This design was run with a modified .lib file in place of the original IHP SG13G2 PDK's. Gate delays, capacitances and power were changed (see the excerpt below), so these are not the results of the original IHP SG13G2. The PDK's .lef, .gds and wire RC files are unchanged.

<file path="src/rtl/seg_pkg.sv">
// Shared definitions for the seven-segment frame decoder: glyph codes,
// FSM states and the glyph-to-nibble decoder.
package seg_pkg;

    localparam logic [6:0] GLYPH_0     = 7'h3F;
    localparam logic [6:0] GLYPH_1     = 7'h06;
    localparam logic [6:0] GLYPH_2     = 7'h5B;
    localparam logic [6:0] GLYPH_3     = 7'h4F;
    localparam logic [6:0] GLYPH_4     = 7'h66;
    localparam logic [6:0] GLYPH_5     = 7'h6D;
    localparam logic [6:0] GLYPH_6     = 7'h7D;
    localparam logic [6:0] GLYPH_7     = 7'h07;
    localparam logic [6:0] GLYPH_8     = 7'h7F;
    localparam logic [6:0] GLYPH_9     = 7'h6F;
    localparam logic [6:0] GLYPH_A     = 7'h77;
    localparam logic [6:0] GLYPH_B     = 7'h7C;
    localparam logic [6:0] GLYPH_C     = 7'h39;
    localparam logic [6:0] GLYPH_D     = 7'h5E;
    localparam logic [6:0] GLYPH_E     = 7'h79;
    localparam logic [6:0] GLYPH_F     = 7'h71;
    localparam logic [6:0] GLYPH_BLANK = 7'h00;

    typedef enum logic {COLLECT, PUBLISH} state_t;

    // Returns {valid, nibble}; a blank digit decodes as a valid zero.
    function automatic logic [4:0] glyph_to_nibble(input logic [6:0] g);
        logic [4:0] r;
        case (g)
            GLYPH_0:     r = {1'b1, 4'h0};
            GLYPH_1:     r = {1'b1, 4'h1};
            GLYPH_2:     r = {1'b1, 4'h2};
            GLYPH_3:     r = {1'b1, 4'h3};
            GLYPH_4:     r = {1'b1, 4'h4};
            GLYPH_5:     r = {1'b1, 4'h5};
            GLYPH_6:     r = {1'b1, 4'h6};
            GLYPH_7:     r = {1'b1, 4'h7};
            GLYPH_8:     r = {1'b1, 4'h8};
            GLYPH_9:     r = {1'b1, 4'h9};
            GLYPH_A:     r = {1'b1, 4'hA};
            GLYPH_B:     r = {1'b1, 4'hB};
            GLYPH_C:     r = {1'b1, 4'hC};
            GLYPH_D:     r = {1'b1, 4'hD};
            GLYPH_E:     r = {1'b1, 4'hE};
            GLYPH_F:     r = {1'b1, 4'hF};
            GLYPH_BLANK: r = {1'b1, 4'h0};
            default:     r = {1'b0, 4'h0};
        endcase
        return r;
    endfunction

endpackage

</file>
<file path="src/rtl/seg_stable_sampler.sv">
// Registers the (polarity-corrected) scan inputs and emits one capture strobe
// per stable period once they have held for SETTLE_CYCLES cycles.
module seg_stable_sampler #(
    parameter int SETTLE_CYCLES = 2
) (
    input  logic       clk1,
    input  logic       rst_n,
    input  logic [7:0] an,
    input  logic [7:0] seg,
    output logic       cap_stb,
    output logic [7:0] cap_an,
    output logic [7:0] cap_seg
);

    localparam logic [3:0] SETTLE = 4'(SETTLE_CYCLES);

    logic [7:0] s_an;
    logic [7:0] s_seg;
    logic [3:0] cnt;
    logic       same;

    // Comparing the incoming value to the register equals comparing the
    // register's next value with its current one.
    assign same = ({an, seg} == {s_an, s_seg});

    always_ff @(posedge clk1 or negedge rst_n) begin
        if (!rst_n) begin
            s_an  <= '0;
            s_seg <= '0;
            cnt   <= '0;
        end else begin
            s_an  <= an;
            s_seg <= seg;
            if (!same)
                cnt <= '0;
            else if (cnt != SETTLE)
                cnt <= cnt + 4'd1;
        end
    end

    // Fires on the edge where cnt reaches SETTLE; saturation keeps it one-shot.
    assign cap_stb = same && (cnt == SETTLE - 4'd1);
    assign cap_an  = s_an;
    assign cap_seg = s_seg;

endmodule

</file>
<file path="src/rtl/seg_frame_decoder.sv">
// Reconstructs the eight hex digits shown on a multiplexed seven-segment scan
// and publishes them as one frame once every position has been captured.
module seg_frame_decoder
    import seg_pkg::*;
#(
    parameter int SETTLE_CYCLES = 2,
    parameter bit ACTIVE_LOW    = 1'b1
) (
    input  logic        clk1,
    input  logic        rst_n,
    input  logic [7:0]  AN,
    input  logic [7:0]  SEG,
    output logic [31:0] frame_value,
    output logic [7:0]  frame_dp,
    output logic        frame_valid,
    output logic        frame_err
);

    logic [7:0]      an_in;
    logic [7:0]      seg_in;
    logic            cap_stb;
    logic [7:0]      cap_an;
    logic [7:0]      cap_seg;
    logic [4:0]      dec;
    logic            an_any;
    logic            an_multi;
    logic [7:0]      cap_mask;
    logic            cap_err;
    logic [7:0][3:0] shadow;
    logic [7:0]      shadow_dp;
    logic [7:0]      seen;
    logic            err_sticky;
    state_t          state;

    assign an_in  = ACTIVE_LOW ? ~AN  : AN;
    assign seg_in = ACTIVE_LOW ? ~SEG : SEG;

    seg_stable_sampler #(.SETTLE_CYCLES(SETTLE_CYCLES)) u_sampler (
        .clk1    (clk1),
        .rst_n   (rst_n),
        .an      (an_in),
        .seg     (seg_in),
        .cap_stb (cap_stb),
        .cap_an  (cap_an),
        .cap_seg (cap_seg)
    );

    assign dec      = glyph_to_nibble(cap_seg[6:0]);
    assign an_any   = |cap_an;
    assign an_multi = |(cap_an & (cap_an - 8'd1));
    assign cap_mask = (cap_stb && an_any && !an_multi) ? cap_an : 8'h00;
    assign cap_err  = cap_stb && (an_multi || (an_any && !dec[4]));

    always_ff @(posedge clk1 or negedge rst_n) begin
        if (!rst_n) begin
            shadow    <= '0;
            shadow_dp <= '0;
        end else begin
            for (int i = 0; i < 8; i++) begin
                if (cap_mask[i]) begin
                    shadow[i]    <= dec[3:0];
                    shadow_dp[i] <= cap_seg[7];
                end
            end
        end
    end

    // A capture on the publishing edge seeds the next frame rather than being lost.
    always_ff @(posedge clk1 or negedge rst_n) begin
        if (!rst_n) begin
            state       <= COLLECT;
            seen        <= '0;
            err_sticky  <= 1'b0;
            frame_value <= '0;
            frame_dp    <= '0;
            frame_valid <= 1'b0;
            frame_err   <= 1'b0;
        end else begin
            frame_valid <= 1'b0;
            case (state)
                COLLECT: begin
                    if (seen == 8'hFF) begin
                        frame_value <= shadow;
                        frame_dp    <= shadow_dp;
                        frame_err   <= err_sticky;
                        frame_valid <= 1'b1;
                        seen        <= cap_mask;
                        err_sticky  <= cap_err;
                        state       <= PUBLISH;
                    end else begin
                        seen       <= seen | cap_mask;
                        err_sticky <= err_sticky | cap_err;
                    end
                end
                PUBLISH: begin
                    seen       <= seen | cap_mask;
                    err_sticky <= err_sticky | cap_err;
                    state      <= COLLECT;
                end
                default: state <= COLLECT;
            endcase
        end
    end

endmodule

</file>
<file path="config.mk">
export PLATFORM = ihp-sg13g2
export DESIGN_NAME = seg_frame_decoder
export DESIGN_NICKNAME = d
export VERILOG_FILES = /design/src/rtl/seg_pkg.sv /design/src/rtl/seg_stable_sampler.sv /design/src/rtl/seg_frame_decoder.sv
export SDC_FILE = /design/constraint.sdc
export NUM_CORES = 1
export LEC_CHECK = 0
export ABC_AREA = 1
export BUFFER_PORTS_ARGS = -buffer_cell sg13g2_buf_2
export CORE_ASPECT_RATIO = 1.4
export CORE_MARGIN = 25
export CORE_UTILIZATION = 40
export CTS_BUF_LIST = sg13g2_buf_16
export DETAILED_ROUTE_END_ITERATION = 8
export LIB_FILES = /design/modified/sg13g2_stdcell_typ_1p20V_25C.lib
export SLEW_MARGIN = 20
export SYNTH_ARGS = -nofsm -noshare
export SYNTH_HDL_FRONTEND = slang
export SYNTH_SLANG_ARGS = --single-unit
</file>
<file path="constraint.sdc">
create_clock -name clk1 -period 1.8 [get_ports clk1]
set_clock_uncertainty 0.2 [all_clocks]
set_input_delay 0 -clock clk1 [delete_from_list [all_inputs] [get_ports clk1]]
set_output_delay 0 -clock clk1 [all_outputs]
set_load 0.02 [all_outputs]
</file>
<file path="ihp-sg13g2_excerpts/config.mk">
# Excerpt of ihp-sg13g2/config.mk
# The design's config.mk overrides what is set with ?=.
export DONT_USE_CELLS += \
sg13g2_lgcp_1 \
sg13g2_sighold \
sg13g2_slgcp_1 \
sg13g2_dfrbp_2
export IO_PLACER_V ?= Metal2
export IO_PLACER_H ?= Metal3
export CORE_MARGIN ?= 17.5
export PLACE_DENSITY ?= 0.65
export MIN_ROUTING_LAYER    ?= Metal2
export MAX_ROUTING_LAYER    ?= Metal5
</file>
<file path="ihp-sg13g2_excerpts/tech.lef">
# Excerpt of ihp-sg13g2/lef/sg13g2_tech.lef
LAYER Metal2
  TYPE ROUTING ;
  DIRECTION VERTICAL ;
  PITCH 0.48 ;
  WIDTH 0.20 ;
END Metal2
LAYER Metal3
  TYPE ROUTING ;
  DIRECTION HORIZONTAL ;
  PITCH 0.42 ;
  WIDTH 0.20 ;
END Metal3
LAYER Metal4
  TYPE ROUTING ;
  DIRECTION VERTICAL ;
  PITCH 0.48 ;
  WIDTH 0.20 ;
END Metal4
LAYER Metal5
  TYPE ROUTING ;
  DIRECTION HORIZONTAL ;
  PITCH 0.42 ;
  WIDTH 0.20 ;
END Metal5
# Excerpt of ihp-sg13g2/lef/sg13g2_stdcell.lef
SITE CoreSite
  CLASS CORE ;
  SIZE 0.48 BY 3.78 ;
END CoreSite
</file>
<file path="ihp-sg13g2_excerpts/setRC.tcl">
# Excerpt of ihp-sg13g2/setRC.tcl
# kohm/um and pF/um, for estimates until the routed wires are extracted.
set_layer_rc -layer Metal2 -resistance 2.53519E-03 -capacitance 1.69121E-04
set_layer_rc -layer Metal3 -resistance 1.54329E-03 -capacitance 1.82832E-04
set_layer_rc -layer Metal4 -resistance 6.31424E-04 -capacitance 1.66454E-04
set_layer_rc -layer Metal5 -resistance 6.84051E-04 -capacitance 8.57431E-05
set_wire_rc -signal -resistance 2.07259E-03 -capacitance 1.73072E-04
set_wire_rc -clock -resistance 2.48603E-03 -capacitance 1.44812E-04
</file>
<file path="ihp-sg13g2_excerpts/modified/cells.lib">
/* modified .lib (not the original values) */
/* An excerpt, not the whole library; the values are the modified ones that the flow read. Cells:
   for some kinds of gate, the type with the most instances after synthesis of the first run. It
   also covers part of the worst setup path after layout of the first run. Some of that path's arcs
   have their delay table, with only the index points near the path's slews and loads. Further
   tables are examples, with their first few index points only. Everything else is left out. */
/* /design/modified/sg13g2_stdcell_typ_1p20V_25C.lib (modified) */
library (sg13g2_stdcell_typ_1p20V_25C) {
  delay_model : table_lookup;
  capacitive_load_unit (1,pf);
  leakage_power_unit : "1pW";
  time_unit : "1ns";
  voltage_unit : "1V";
  input_threshold_pct_fall : 50;
  input_threshold_pct_rise : 50;
  nom_voltage : 1.2;
  output_threshold_pct_fall : 50;
  output_threshold_pct_rise : 50;
  slew_lower_threshold_pct_fall : 20;
  slew_lower_threshold_pct_rise : 20;
  slew_upper_threshold_pct_fall : 80;
  slew_upper_threshold_pct_rise : 80;
  power_lut_template (POWER_7x7ds1) {
    variable_1 : input_transition_time;
    variable_2 : total_output_net_capacitance;
  }
  lu_table_template (TIMING_DELAY_7x7ds1) {
    variable_1 : input_net_transition;
    variable_2 : total_output_net_capacitance;
  }
  power_lut_template (passive_POWER_7x1ds1) {
    variable_1 : input_transition_time;
  }
  cell (sg13g2_a21oi_1) {
    area : 9.072;
    cell_leakage_power : 296.495;
    pin (Y) {
      direction : "output";
      function : "!((A1*A2)+B1)";
      timing () {
        related_pin : "A1";
        timing_sense : negative_unate;
        timing_type : combinational;
        cell_rise (TIMING_DELAY_7x7ds1) {
          index_1 ("0.0186, 0.0966");
          index_2 ("0.001, 0.0234");
          values ( \
            "0.0408119, 0.155472", \
            "0.0632036, 0.183711" \
          );
        }
      }
      internal_power () {
        related_pin : "B1";
        rise_power (POWER_7x7ds1) {
          index_1 ("0.0186, 0.0966");
          index_2 ("0.001, 0.0234");
          values ( \
            "0.00194021, 0.00232732", \
            "0.00188878, 0.00211201" \
          );
        }
      }
    }
    pin (A1) {
      direction : "input";
      capacitance : 0.00226044;
    }
    pin (A2) {
      direction : "input";
      capacitance : 0.00228712;
    }
    pin (B1) {
      direction : "input";
      capacitance : 0.00215872;
    }
  }
  cell (sg13g2_and2_1) {
    area : 9.072;
    cell_leakage_power : 222.928;
    pin (X) {
      direction : "output";
      function : "(A*B)";
      timing () {
        related_pin : "B";
        timing_sense : positive_unate;
        timing_type : combinational;
        cell_fall (TIMING_DELAY_7x7ds1) {
          index_1 ("0.0186, 0.0966, 0.174");
          index_2 ("0.001, 0.0234, 0.039");
          values ( \
            "0.0374813, 0.0719586, 0.093341", \
            "0.0593932, 0.0945604, 0.116031", \
            "0.0737258, 0.109715, 0.131259" \
          );
        }
      }
    }
    pin (A) {
      direction : "input";
      capacitance : 0.00233916;
    }
    pin (B) {
      direction : "input";
      capacitance : 0.00233323;
    }
  }
  cell (sg13g2_buf_1) {
    area : 7.2576;
    pin (X) {
      direction : "output";
      function : "A";
      timing () {
        related_pin : "A";
        timing_sense : positive_unate;
        timing_type : combinational;
        cell_rise (TIMING_DELAY_7x7ds1) {
          index_1 ("0.0186, 0.0966, 0.174, 0.3294");
          index_2 ("0.001, 0.0234, 0.039, 0.0648");
          values ( \
            "0.0492039, 0.114162, 0.157302, 0.228511", \
            "0.0821446, 0.147736, 0.190946, 0.262043", \
            "0.10275, 0.169071, 0.2122, 0.283416", \
            "0.131579, 0.200677, 0.243724, 0.314619" \
          );
        }
      }
    }
    pin (A) {
      direction : "input";
      capacitance : 0.00203705;
    }
  }
  cell (sg13g2_buf_8) {
    area : 23.5872;
    cell_leakage_power : 852.009;
    pin (X) {
      direction : "output";
      function : "A";
    }
    pin (A) {
      direction : "input";
      capacitance : 0.0077092;
    }
  }
  cell (sg13g2_dfrbpq_1) {
    area : 48.9888;
    cell_leakage_power : 699.407;
    pin (Q) {
      direction : "output";
      function : "IQ";
      timing () {
        related_pin : "CLK";
        timing_sense : non_unate;
        timing_type : rising_edge;
        cell_fall (TIMING_DELAY_7x7ds1) {
          index_1 ("0.0186, 0.0966");
          index_2 ("0.001, 0.0234, 0.039, 0.0648");
          values ( \
            "0.161999, 0.219574, 0.255918, 0.315902", \
            "0.201489, 0.259196, 0.295683, 0.355636" \
          );
        }
      }
    }
    pin (CLK) {
      direction : "input";
      capacitance : 0.0026312;
      internal_power () {
        rise_power (passive_POWER_7x1ds1) {
          index_1 ("0.0186, 0.0966");
          values ( \
            "0.0141399, 0.0136454" \
          );
        }
      }
    }
    pin (D) {
      direction : "input";
      capacitance : 0.00134864;
    }
    pin (RESET_B) {
      direction : "input";
      capacitance : 0.00483233;
    }
    ff (IQ,IQN) {
      clear : "RESET_B'";
      clocked_on : "CLK";
      next_state : "D";
    }
  }
  cell (sg13g2_inv_1) {
    area : 5.4432;
    cell_leakage_power : 124.746;
    pin (Y) {
      direction : "output";
      function : "!(A)";
      timing () {
        related_pin : "A";
        timing_sense : negative_unate;
        timing_type : combinational;
        cell_rise (TIMING_DELAY_7x7ds1) {
          index_1 ("0.0186, 0.0966, 0.174");
          index_2 ("0.001, 0.0234, 0.039");
          values ( \
            "0.0222099, 0.0916887, 0.138388", \
            "0.0430201, 0.137569, 0.186129", \
            "0.053416, 0.173912, 0.228136" \
          );
        }
      }
    }
    pin (A) {
      direction : "input";
      capacitance : 0.00240866;
    }
  }
  cell (sg13g2_mux2_1) {
    area : 18.144;
    cell_leakage_power : 401.533;
    pin (X) {
      direction : "output";
      function : "(!S*A0)+(S*A1)";
      timing () {
        related_pin : "A0";
        timing_sense : positive_unate;
        timing_type : combinational;
        cell_rise (TIMING_DELAY_7x7ds1) {
          index_1 ("0.0186, 0.0966, 0.174");
          index_2 ("0.001, 0.0234, 0.039");
          values ( \
            "0.0443246, 0.0839456, 0.10885", \
            "0.0642493, 0.104057, 0.129016", \
            "0.0778078, 0.118117, 0.143155" \
          );
        }
      }
    }
    pin (A0) {
      direction : "input";
      capacitance : 0.00280836;
    }
    pin (A1) {
      direction : "input";
      capacitance : 0.00291346;
    }
    pin (S) {
      direction : "input";
      capacitance : 0.00510081;
    }
  }
  cell (sg13g2_nand2_1) {
    area : 7.2576;
    cell_leakage_power : 96.6823;
    pin (Y) {
      direction : "output";
      function : "!(A*B)";
    }
    pin (A) {
      direction : "input";
      capacitance : 0.00265506;
    }
    pin (B) {
      direction : "input";
      capacitance : 0.00273987;
    }
  }
  cell (sg13g2_nand2_2) {
    area : 10.8864;
    pin (Y) {
      direction : "output";
      function : "!(A*B)";
      timing () {
        related_pin : "A";
        timing_sense : negative_unate;
        timing_type : combinational;
        cell_rise (TIMING_DELAY_7x7ds1) {
          index_1 ("0.0186, 0.0966, 0.174");
          index_2 ("0.001, 0.0468");
          values ( \
            "0.0188092, 0.0797577", \
            "0.0358541, 0.119004", \
            "0.0440899, 0.149926" \
          );
        }
      }
    }
    pin (A) {
      direction : "input";
      capacitance : 0.00514429;
    }
    pin (B) {
      direction : "input";
      capacitance : 0.00525608;
    }
  }
  cell (sg13g2_nand3_1) {
    area : 9.072;
    pin (Y) {
      direction : "output";
      function : "!(A*B*C)";
      timing () {
        related_pin : "A";
        timing_sense : negative_unate;
        timing_type : combinational;
        cell_fall (TIMING_DELAY_7x7ds1) {
          index_1 ("0.0186, 0.0966, 0.174");
          index_2 ("0.001, 0.0234, 0.039");
          values ( \
            "0.0404152, 0.165824, 0.251442", \
            "0.063867, 0.199715, 0.28582", \
            "0.0787825, 0.232143, 0.319952" \
          );
        }
      }
    }
    pin (A) {
      direction : "input";
      capacitance : 0.00264939;
    }
    pin (B) {
      direction : "input";
      capacitance : 0.00276873;
    }
    pin (C) {
      direction : "input";
      capacitance : 0.00274084;
    }
  }
  cell (sg13g2_nor2_1) {
    area : 7.2576;
    cell_leakage_power : 166.676;
    pin (Y) {
      direction : "output";
      function : "!(A+B)";
      internal_power () {
        related_pin : "B";
        rise_power (POWER_7x7ds1) {
          index_1 ("0.0186, 0.0966, 0.174");
          index_2 ("0.001, 0.0234");
          values ( \
            "0.00184645, 0.0021918", \
            "0.00177749, 0.00198243", \
            "0.00190487, 0.00196415" \
          );
        }
      }
    }
    pin (A) {
      direction : "input";
      capacitance : 0.00301027;
    }
    pin (B) {
      direction : "input";
      capacitance : 0.00288987;
    }
  }
  cell (sg13g2_nor2_2) {
    area : 10.8864;
    pin (Y) {
      direction : "output";
      function : "!(A+B)";
      timing () {
        related_pin : "B";
        timing_sense : negative_unate;
        timing_type : combinational;
        cell_rise (TIMING_DELAY_7x7ds1) {
          index_1 ("0.0186, 0.0966, 0.174");
          index_2 ("0.001, 0.0234, 0.039");
          values ( \
            "0.0236063, 0.0754811, 0.110181", \
            "0.0392045, 0.101264, 0.136743", \
            "0.047231, 0.122826, 0.161443" \
          );
        }
      }
    }
    pin (A) {
      direction : "input";
      capacitance : 0.00574529;
    }
    pin (B) {
      direction : "input";
      capacitance : 0.00554828;
    }
  }
  cell (sg13g2_nor3_1) {
    area : 9.072;
    pin (Y) {
      direction : "output";
      function : "!(A+B+C)";
      timing () {
        related_pin : "C";
        timing_sense : negative_unate;
        timing_type : combinational;
        cell_fall (TIMING_DELAY_7x7ds1) {
          index_1 ("0.174, 0.3294");
          index_2 ("0.001, 0.0234, 0.039");
          values ( \
            "0.0454558, 0.116878, 0.149221", \
            "0.0571507, 0.155724, 0.197507" \
          );
        }
      }
    }
    pin (A) {
      direction : "input";
      capacitance : 0.00298087;
    }
    pin (B) {
      direction : "input";
      capacitance : 0.00299204;
    }
    pin (C) {
      direction : "input";
      capacitance : 0.00286977;
    }
  }
  cell (sg13g2_o21ai_1) {
    area : 9.072;
    cell_leakage_power : 153.234;
    pin (Y) {
      direction : "output";
      function : "!((A1+A2)*B1)";
      timing () {
        related_pin : "A1";
        timing_sense : negative_unate;
        timing_type : combinational;
        cell_rise (TIMING_DELAY_7x7ds1) {
          index_1 ("0.0186, 0.0966");
          index_2 ("0.001, 0.0234, 0.039");
          values ( \
            "0.0561469, 0.187847, 0.278027", \
            "0.0800926, 0.215067, 0.305484" \
          );
        }
      }
    }
    pin (A1) {
      direction : "input";
      capacitance : 0.00266352;
    }
    pin (A2) {
      direction : "input";
      capacitance : 0.00263907;
    }
    pin (B1) {
      direction : "input";
      capacitance : 0.00253561;
    }
  }
  cell (sg13g2_xnor2_1) {
    area : 14.5152;
    cell_leakage_power : 276.569;
    pin (Y) {
      direction : "output";
      function : "!(A^B)";
      timing () {
        related_pin : "A";
        timing_sense : non_unate;
        timing_type : combinational;
        cell_rise (TIMING_DELAY_7x7ds1) {
          index_1 ("0.0186, 0.0966");
          index_2 ("0.001, 0.0234");
          values ( \
            "0.0571159, 0.195736", \
            "0.0860347, 0.229512" \
          );
        }
      }
    }
    pin (A) {
      direction : "input";
      capacitance : 0.00416012;
    }
    pin (B) {
      direction : "input";
      capacitance : 0.00376535;
    }
  }
}
</file>
Results with the modified .lib:
# == The excerpt's cells in the synthesized netlist of the first run ==
# synth_cell_usage
cell_type,n,area_um2
nor2_1,128,929.0
dfrbpq_1,111,5437.8
inv_1,67,364.7
a21oi_1,47,426.4
nand2_1,47,341.1
nor3_1,38,344.7
nor2_2,21,228.6
and2_1,16,145.2
nand3_1,11,99.8
o21ai_1,11,99.8
buf_8,10,235.9
buf_1,9,65.3
nand2_2,4,43.5
xnor2_1,3,43.5
mux2_1,1,18.1
types not in the excerpt (11),92,1101.3
total,616,9924.8

# == Cell delays on the worst setup path of the routed design of the first run ==
# Loads are pin plus wire capacitance. Wire resistance can move a delay away from a plain table lookup.
# layout_path_start
path_kind,register to register
launch_clk_at_ns,0.2128
# layout_path_arcs
cell_type,arc,edges,wire_delay_in_ns,input_transition_ns,load_pF,cell_delay_ns
dfrbpq_1,CLK -> Q,rise -> fall,0.0000,0.0245,0.0353,0.2500
nor2_2,B -> Y,fall -> rise,0.0003,0.1189,0.0148,0.0819
nand3_1,A -> Y,rise -> fall,0.0002,0.0690,0.0097,0.1067
nor3_1,C -> Y,fall -> rise,0.0000,0.0970,0.0081,0.1100
nand3_1,A -> Y,rise -> fall,0.0000,0.1079,0.0170,0.1648
and2_1,B -> X,fall -> fall,0.0001,0.1534,0.0060,0.0779
nand2_2,A -> Y,fall -> rise,0.0000,0.0198,0.0100,0.0311
buf_1,A -> X,rise -> rise,0.0000,0.0325,0.0228,0.1182
buf_1,A -> X,rise -> rise,0.0006,0.0989,0.0446,0.2068
nor3_1,C -> Y,rise -> fall,0.0001,0.1847,0.0059,0.0624
nor2_1,B -> Y,fall -> rise,0.0000,0.0527,0.0026,0.0421
# layout_path_end
arrival_ns,1.4663
required_time_ns,1.6870
path_slack_ns,0.2207

Results with the modified .lib:
==> flow_summary.toml, run 1 <==
[routing]
vias_per_cell = 5.65
antenna_left = 0
vias = 4176
routed_wl_um = 17100
drt_iter0_markers = 232
drc = 0
wl_metal4_um = 283
drt-metal2-wl_um = 9900
drt_first_pass_iters = 4
routedWlPerCell_um = 23.1
wl_metal3_um = 6870

[sta]
max_freq_ghz = 0.633
period_needed_ps = 1580
finalHoldViolCount = 0
drv_fanout = 1
finalCritPeriodShare_pct = 87.7
fin_ws_ps = 221
tightest_slew_ps = 326
final_max_slew_viol_count = 0
slew_headroom_pct = 87.0
rsz0062_at_grt = "false"
setup_violations = 0
finalSetupTns_ps = 0

[worst_setup_path]
max_stage_delay_ps = 250
crit_fanout = 8
critPathBufInv = 2
worstPathCellList = "nor2_2, nand3_1, nor3_1, nand3_1, and2_1, nand2_2, buf_1, buf_1, nor3_1, nor2_1"
endpoint_kind = "register"
crit_slowest_cell = "dfrbpq_1"
start_kind = "register"
crit_arrival_ps = 1470
crit_family = "simple AND/OR/NAND/NOR gates"
cp.required_ps = 1690
crit_type = "register to register"

[final_layout]
layout-drive-gt1-share_pct = 19.1
final_area_um2 = 11500
nets = 758
diodes = 0
syn_to_final_growth_pct = 15.8
stdcell_count = 739

[die]
die_h_um = 236
tap_cells = 0
std_cell_rows = 48
core_area_um2 = 24000
ioPinCount = 60
die_w_um = 183
die_area_um2 = 43300
start_util_pct = 41.3

[clock_network]
path_clk_slew_ps = 30
numCtsBuffers = 17
cts_tree = "done"
cts.root.buffer_cell = "buf_16"
clock-sinks = 111
insertion_delay_ps = 210
cts.path.max_buffers = 2
cts-resized-gates = 0
htreeDepth = 4

[power_and_ir_drop]
combPwrFrac_pct = 2.9
seq_power_share_pct = 69.9
power.density_nw_per_um2 = 493
swShare_pct = 13.3
leakage_nw = 1550
p_clk_share_pct = 27.2
p_sw_uw = 752
ir_worst_vdd_v = 0.00654
power.internal_mw = 4.92

[logic_synthesis]
synthCells = 616
dominantRegCellSynth = "dfrbpq_1"
syn_area_per_cell_um2 = 16.1
synth_nets = 634
ys_ff_latch = 111
netlist_area_um2 = 9920
yosysSeqAreaShare_pct = 54.8
ys_warn_count = 1
netlist-cell-type-count = 26

[global_routing]
grt_pass1_vias = 4326
overflow = 0
antenna_found_initial = 0
grt_start_max_net_pins = 17
grt_use_total_pct = 5.55
grt_pass1_wl_um = 27700

[place]
dp_hpwl_um = 13500
dpl_worst_slack_ps = 216
placed_area_um2 = 10400
place_congestion = 0.503
io_buffer_count = 59
dp.cells = 702

[hold_path]
hp-class = "input port to register"

[run_status]
status = "complete, but fails checks"
violations = "max-fanout violations"

[job]
maxCapViolations = 0
[synthesized netlist by cell type (all sizes together), types with 3 or more instances]
| cell | n | area (um2) |
|---|---|---|
| nand4 | 7 | 76.2 |
| dfrbpq | 111 | 5440 |
| xnor2 | 3 | 43.5 |
| buf | 22 | 406 |
| and2 | 16 | 145 |
| nor2b | 44 | 399 |
| nor3 | 58 | 671 |
| o21ai | 11 | 99.8 |
| a21oi | 47 | 426 |
| nor2 | 149 | 1160 |
| inv | 81 | 513 |
| nand3 | 11 | 99.8 |
| nand2 | 51 | 385 |
[worst paths after layout]
| check | to | start | slack, ps | cells after the start |
|---|---|---|---|---|
| worst max register to register | shadow_dp[2] | u_sampler.cap_an[1] | 220 | 10 |
| worst min register to register | frame_err | frame_err | 80 | 1 |
| worst min-delay path | u_sampler.cap_seg[0] | SEG[0] | 80 | 3 |
| max in group asynchronous | frame_value[3] | rst_n | 670 | 5 |
| min in group asynchronous | shadow[30] | rst_n | 310 | 3 |
| worst max-delay path | shadow_dp[2] | u_sampler.cap_an[1] | 220 | 10 |
[cell usage in the layout, fill, tap and decap left out, types with 11 or more instances in the layout]
| master | instances |
|---|---|
| nor2_2 | 21 |
| buf_16 | 17 |
| buf_2 | 64 |
| nand3_1 | 11 |
| nor3_2 | 20 |
| o21ai_1 | 11 |
| nor3_1 | 38 |
| nand2_1 | 47 |
| dfrbpq_1 | 111 |
| inv_1 | 68 |
| buf_1 | 45 |
| a21oi_1 | 47 |
| nor2b_1 | 44 |
| and2_1 | 16 |
| nor2_1 | 128 |
| dlygate4sd3_1 | 17 |
[cell type report]
class,count,area [um2]
Timing Repair Buffer,127,1200
Clock buffer,17,771
Fill cell,1417,12500
Sequential cell,111,5440
Multi-Input combinational cell,402,3570
Clock inverter,1,5.44
Inverter,81,513
[flip-flops by register name, indices dropped and copies added, names as in the netlist]
signal	flops
u_sampler.cap_an	8
u_sampler.cap_seg	8
frame_dp	8
seen	8
shadow	32
u_sampler.cnt	4
shadow_dp	8
err_sticky	1
frame_err	1
frame_value	32
frame_valid	1
[power groups by stage]
stage / Combinational [mW] / Clock (mW) / Sequential, mW
floorplan: 0.0889 / 0 / 3.99
global placement: 0.147 / 0 / 3.99
detailed placement: 0.151 / 0 / 3.99
CTS: 0.167 / 1.57 / 3.96
global route: 0.188 / 1.65 / 3.96
finish: 0.166 / 1.54 / 3.96
[timing repair]
| item | in CTS | in global routing |
|---|---|---|
| endpoints found under the setup margin | 0 | 2 |
| setup buffers | 0 | 2 |
| hold buffers | 17 | 0 |
| hold endpoints to repair | 31 | 0 |
[worst min-delay path, stage by stage]
cell,delay [ps]
dlygate4sd3_1,340
buf_2,70
inv_1,40
[through the flow]
stage	util, %	hold slack, ps	total power [mW]
after floorplan	-	-146	4.08
after global placement	43.4	-74.2	4.14
after detailed placement	43.4	-71.9	4.14
after CTS	47.8	55.3	5.70
after global routing	47.8	21.9	5.80
final	47.8	75.5	5.67
[layer usage]
layer	part of all wire [%]	track usage (%)	up-vias
Metal2	58	15.0	1856
Metal1	-	-	2263
Metal4	1.7	0	3
Metal5	0.12	0	-
Metal3	40	7.99	54
[cells by family (layout without fill, tap and decap cells)]
family / Yosys count / count (layout) / synth area share (%)
xor gates and xnor gates: 4 / 4 / 0.585
buffers and inverters: 103 / 226 / 9.27
DFF: 111 / 111 / 54.8
AOI/OAI and AO/OA: 58 / 58 / 5.30
and+or+nand+nor: 339 / 339 / 29.9
muxes: 1 / 1 / 0.183
(Power assumes the default switching activity.)
==> inputs of run 2 (changes only) <==
CORE_ASPECT_RATIO = 1.1   (was 1.4)
Results with the modified .lib:
==> run 2 against run 1 <==
Effect of this change: the run still ends with max-fanout violations unresolved; critical path depth grew 2; die area shrank 0.48%; final cell count shrank 0.14%; largest cell class unchanged.
==> flow_summary.toml, run 2 (synthesis results as in run 1) <==
[worst_setup_path]
crit_type = "register to register"
start_kind = "register"
crit_fanout = 5
cpMostUsedCell = "nor2_1"
rrSetupSlack_ps = 280
crit_slowest_cell = "dfrbpq_1"
cp-startpoint = "u_sampler.cap_seg[3]"
reg2reg_depth = 12
cp-endpoint = "shadow[6]"
crit_arrival_ps = 1400
worstPathCellList = "inv_2, nor2_1, nor2_1, nand2_1, nor2_1, nand2_1, nor3_1, nand2_2, buf_2, nor3_2, nor2b_1, nor2_2"
max_stage_delay_ps = 230
cp.required_ps = 1680
r2r_end = "shadow[6]"
r2r_start = "u_sampler.cap_seg[3]"
endpoint_kind = "register"

[global_routing]
grt_pass1_wl_um = 27700
grt_use_total_pct = 5.61
grt_start_max_net_pins = 17
overflow = 0
grt_pass1_vias = 4412
antenna_found_initial = 0

[sta]
drv_fanout = 1
fin_ws_ps = 282
setup_violations = 0
tightest_slew_ps = 399
finalSetupTns_ps = 0
final_max_slew_viol_count = 0
hold_ws_ps = 75.8
finalHoldViolCount = 0
max_freq_ghz = 0.659
period_needed_ps = 1520
slew_headroom_pct = 84.1
finalCritPeriodShare_pct = 84.3
rsz0062_at_grt = "false"

[final_layout]
fill_cells = 1442
syn_to_final_growth_pct = 16.0
multi_input_area_um2 = 3570
final_core_util_pct = 47.5
layout-drive-gt1-share_pct = 19.0
nets = 757
seq_area_um2 = 5440
final_area_um2 = 11500
final_cell_mix = "128 x nor2_1, 111 x dfrbpq_1, 68 x inv_1"
final_common_cell = "nor2_1"
largestRegisters = "frame_value: 32 flops, shadow: 32 flops"
diodes = 0
stdcell_count = 738

[die]
die_w_um = 200
core_area_um2 = 24300
die_area_um2 = 43100
start_util_pct = 40.9
tap_cells = 0
std_cell_rows = 43
die_h_um = 215
ioPinCount = 60

[clock_network]
cts_tree = "done"
numCtsBuffers = 17
cts.root.buffer_cell = "buf_16"
cts_setup_buffers = 0
htreeDepth = 4
clock-sinks = 111
cts.path.max_buffers = 2
postCtsHoldBufs = 17
cts-resized-gates = 0
insertion_delay_ps = 210
path_clk_slew_ps = 30

[routing]
drt-metal2-wl_um = 9620
vias_per_cell = 5.69
antenna_left = 0
wl_metal3_um = 7480
routed_wl_um = 17400
drt_first_pass_iters = 4
drt_iter0_markers = 192
routedWlPerCell_um = 23.6
vias = 4199
wl_metal4_um = 290
drc = 0

[place]
dpl_worst_slack_ps = 287
dp.cells = 703
dp_hpwl_um = 13600
placed_area_um2 = 10500
io_buffer_count = 59
place_congestion = 0.512

[hold_path]
hp-class = "input port to register"
worstHoldPathCells = 3

[power_and_ir_drop]
design_power_total_mw = 5.68
ir_worst_vdd_v = 0.00389
power.density_nw_per_um2 = 493
leakage_nw = 1580

[job]
maxCapViolations = 0

[run_status]
violations = "max-fanout violations"
status = "complete, but fails checks"
run 2: cell types whose count changed in the layout (fill, tap and decap cells not counted), sizes merged:
cell and change:
buf -1
run 2: final cells by class:
| class | count | area share (%) |
|---|---|---|
| clock buffers | 17 | 6.70 |
| repair buffers | 126 | 10.6 |
| multi-input cells | 402 | 31.0 |
| flip-flops and latches | 111 | 47.2 |
| inverters | 81 | 4.46 |
| clock inverters | 1 | 0.0473 |
run 2: power breakdown:
part / switching, mW / internal (mW)
combinational: 0.112 / 0.0561
sequential: 0.0169 / 3.95
clock: 0.631 / 0.914
run 2: worst max-delay path, delay by kind of cell, from the launching register on:
kind	cells	cell delay (ps)
and+or+nand+nor	10	740
buffers and inverters	2	230
DFF	1	230
run 2: routing by layer:
layer   up-vias  part of all wire, %  track usage, %
Metal1     2268                    -               -
Metal2     1869                   55            14.2
Metal3       62                   43            8.80
Metal4        0                  1.7               0
Metal5        -                    0               0
run 2: worst min path at each step:
stage                from              endpoint
2_1_floorplan       AN[0]   u_sampler.cap_an[0]
3_3_place_gp        AN[6]   u_sampler.cap_an[6]
3_5_place_dp       SEG[7]  u_sampler.cap_seg[7]
4_1_cts            SEG[1]  u_sampler.cap_seg[1]
5_1_grt        shadow[23]       frame_value[23]
6_report            AN[0]   u_sampler.cap_an[0]
==> inputs of run 3 (changes only) <==
clock period = 1.58 ns   (was 1.8 ns; I/O delays follow)
Results with the modified .lib:
==> run 3 against run 2 <==
Effect of this change: the run still ends with max-fanout violations unresolved; final cell count increased by 0.54%; sequential share of layout area down 0.065 points; combinational power is 14% higher; clock-buffer cell count did not move; worst setup slack lost 190 ps; fmax increased by 2.3%; design area grew 0.20%; global-route usage down 0.19 points; hold slack worse by 5.7 ps; sequential power is 14% higher; flip-flop and latch count stayed put; die area did not move; critical path type unchanged; largest power group unchanged; highest routed layer unchanged.
==> flow_summary.toml, run 3 (synthesis results as in run 1) <==
[global_routing]
overflow = 0
grt_use_total_pct = 5.42
grt_start_max_net_pins = 17
grt_pass1_vias = 4342
antenna_found_initial = 0
grt_pass1_wl_um = 26900

[sta]
finalCritPeriodShare_pct = 93.9
rsz0062_at_grt = "false"
tightest_slew_ps = 261
slew_headroom_pct = 89.6
final_max_slew_viol_count = 0
finalSetupTns_ps = 0
period_needed_ps = 1480
finalHoldViolCount = 0
max_freq_ghz = 0.674
drv_fanout = 1
setup_violations = 0

[worst_setup_path]
critPathBufInv = 2
worstPathCellList = "nor2_2, nand3_1, and2_1, nor2_1, nand2_2, nor2_2, and2_1, nand2_2, buf_2, buf_1, nor3_1, nor2_1"
start_kind = "register"
crit_family = "simple AND/OR/NAND/NOR gates"
cp.required_ps = 1460
crit_fanout = 6
crit_arrival_ps = 1370
crit_type = "register to register"
endpoint_kind = "register"
crit_slowest_cell = "dfrbpq_1"
max_stage_delay_ps = 240

[place]
dp_hpwl_um = 13300
dp.cells = 705
place_congestion = 0.508
io_buffer_count = 59

[die]
start_util_pct = 40.9
std_cell_rows = 43
die_h_um = 215
tap_cells = 0
die_w_um = 200
ioPinCount = 60
core_area_um2 = 24300
die_area_um2 = 43100

[final_layout]
layout-drive-gt1-share_pct = 19.4
diodes = 0
fill_cells = 1431
final_common_cell = "nor2_1"
final_core_util_pct = 47.6
syn_to_final_growth_pct = 16.3
nets = 761
stdcell_count = 742
largestRegisters = "frame_value: 32 flops, shadow: 32 flops"
final_cell_mix = "128 x nor2_1, 109 x dfrbpq_1, 68 x inv_1"

[routing]
vias_per_cell = 5.61
drc = 0
drt_iter0_markers = 154
vias = 4163
routed_wl_um = 17000
drt_first_pass_iters = 4
routedWlPerCell_um = 22.9
antenna_left = 0

[clock_network]
cts.path.max_buffers = 2
clock-sinks = 111
path_clk_slew_ps = 20
numCtsBuffers = 17
htreeDepth = 4
cts.root.buffer_cell = "buf_16"
insertion_delay_ps = 200
cts_tree = "done"

[run_status]
status = "complete, but fails checks"
violations = "max-fanout violations"

[power_and_ir_drop]
leakage_nw = 1570
ir_worst_vdd_v = 0.00627
power.density_nw_per_um2 = 560

[job]
maxCapViolations = 0

[hold_path]
hp-class = "register to register"
-- run 3: changes by cell type in the layout (fill, tap and decap cells not counted) --
| cell | change |
|---|---|
| buf_2 | +1 |
| nor3_2 | +1 |
| buf_4 | +2 |
| dfrbpq_1 | -2 |
| dfrbpq_2 | +2 |
| nor3_1 | -1 |
| buf_8 | -2 |
| buf_1 | +3 |
-- run 3: final cells by class --
type                    instances  area (um2)  share of cell area (%)
clock inverters                 1        5.44                  0.0472
clock buffers                  17         771                    6.68
flip-flops and latches        111        5440                    47.2
inverters                      81         513                    4.45
multi-input cells             402        3570                    31.0
repair buffers                130        1230                    10.7
-- run 3: per-layer routing --
layer / part of all wire (%) / vias up / global-route usage (%) / wire (um)
Metal1: - / 2271 / - / -
Metal2: 54 / 1833 / 13.4 / 9230
Metal3: 44 / 59 / 8.79 / 7440
Metal4: 1.9 / 0 / 0 / 318
Metal5: 0 / - / 0 / 0
-- run 3: timing repair --
| action | 4_1_cts | 5_1_grt |
|---|---|---|
| hold buffers | 17 | 0 |
| setup buffers | 0 | 3 |
| endpoints found under the hold margin | 21 | 0 |
| endpoints found under the setup margin | 0 | 30 |
| resized for setup | 0 | 4 |
-- run 3: metrics by stage --
stage          power [mW]  cell area (um2)  hold slack, ps  worst slack (ps)
4_1_cts              6.51            11500            57.5              26.7
3_3_place_gp         4.71            10400           -74.9              88.1
6_report             6.47            11500            70.1              96.0
3_5_place_dp         4.72            10400           -73.0              30.2
2_1_floorplan        4.64             9920            -146               286
5_1_grt              6.62            11500            66.6              9.60
-- run 3: report_power, final --
group / switching [mW] / total [mW] / internal (mW)
combinational: 0.126 / 0.191 / 0.0647
sequential: 0.0195 / 4.52 / 4.50
clock: 0.716 / 1.76 / 1.04
total: 0.861 / 6.47 / 5.60
-- run 3: final timing paths --
check	startpoint	to	depth (start not counted)	slack [ps]
worst max-delay path	u_sampler.cap_an[0]	shadow[18]	12	100
worst min-delay path	err_sticky	frame_err	1	70
worst max register to register	u_sampler.cap_an[0]	shadow[18]	12	100
worst min register to register	err_sticky	frame_err	1	70
max in group asynchronous	rst_n	frame_value[6]	4	500
min in group asynchronous	rst_n	shadow[29]	2	160
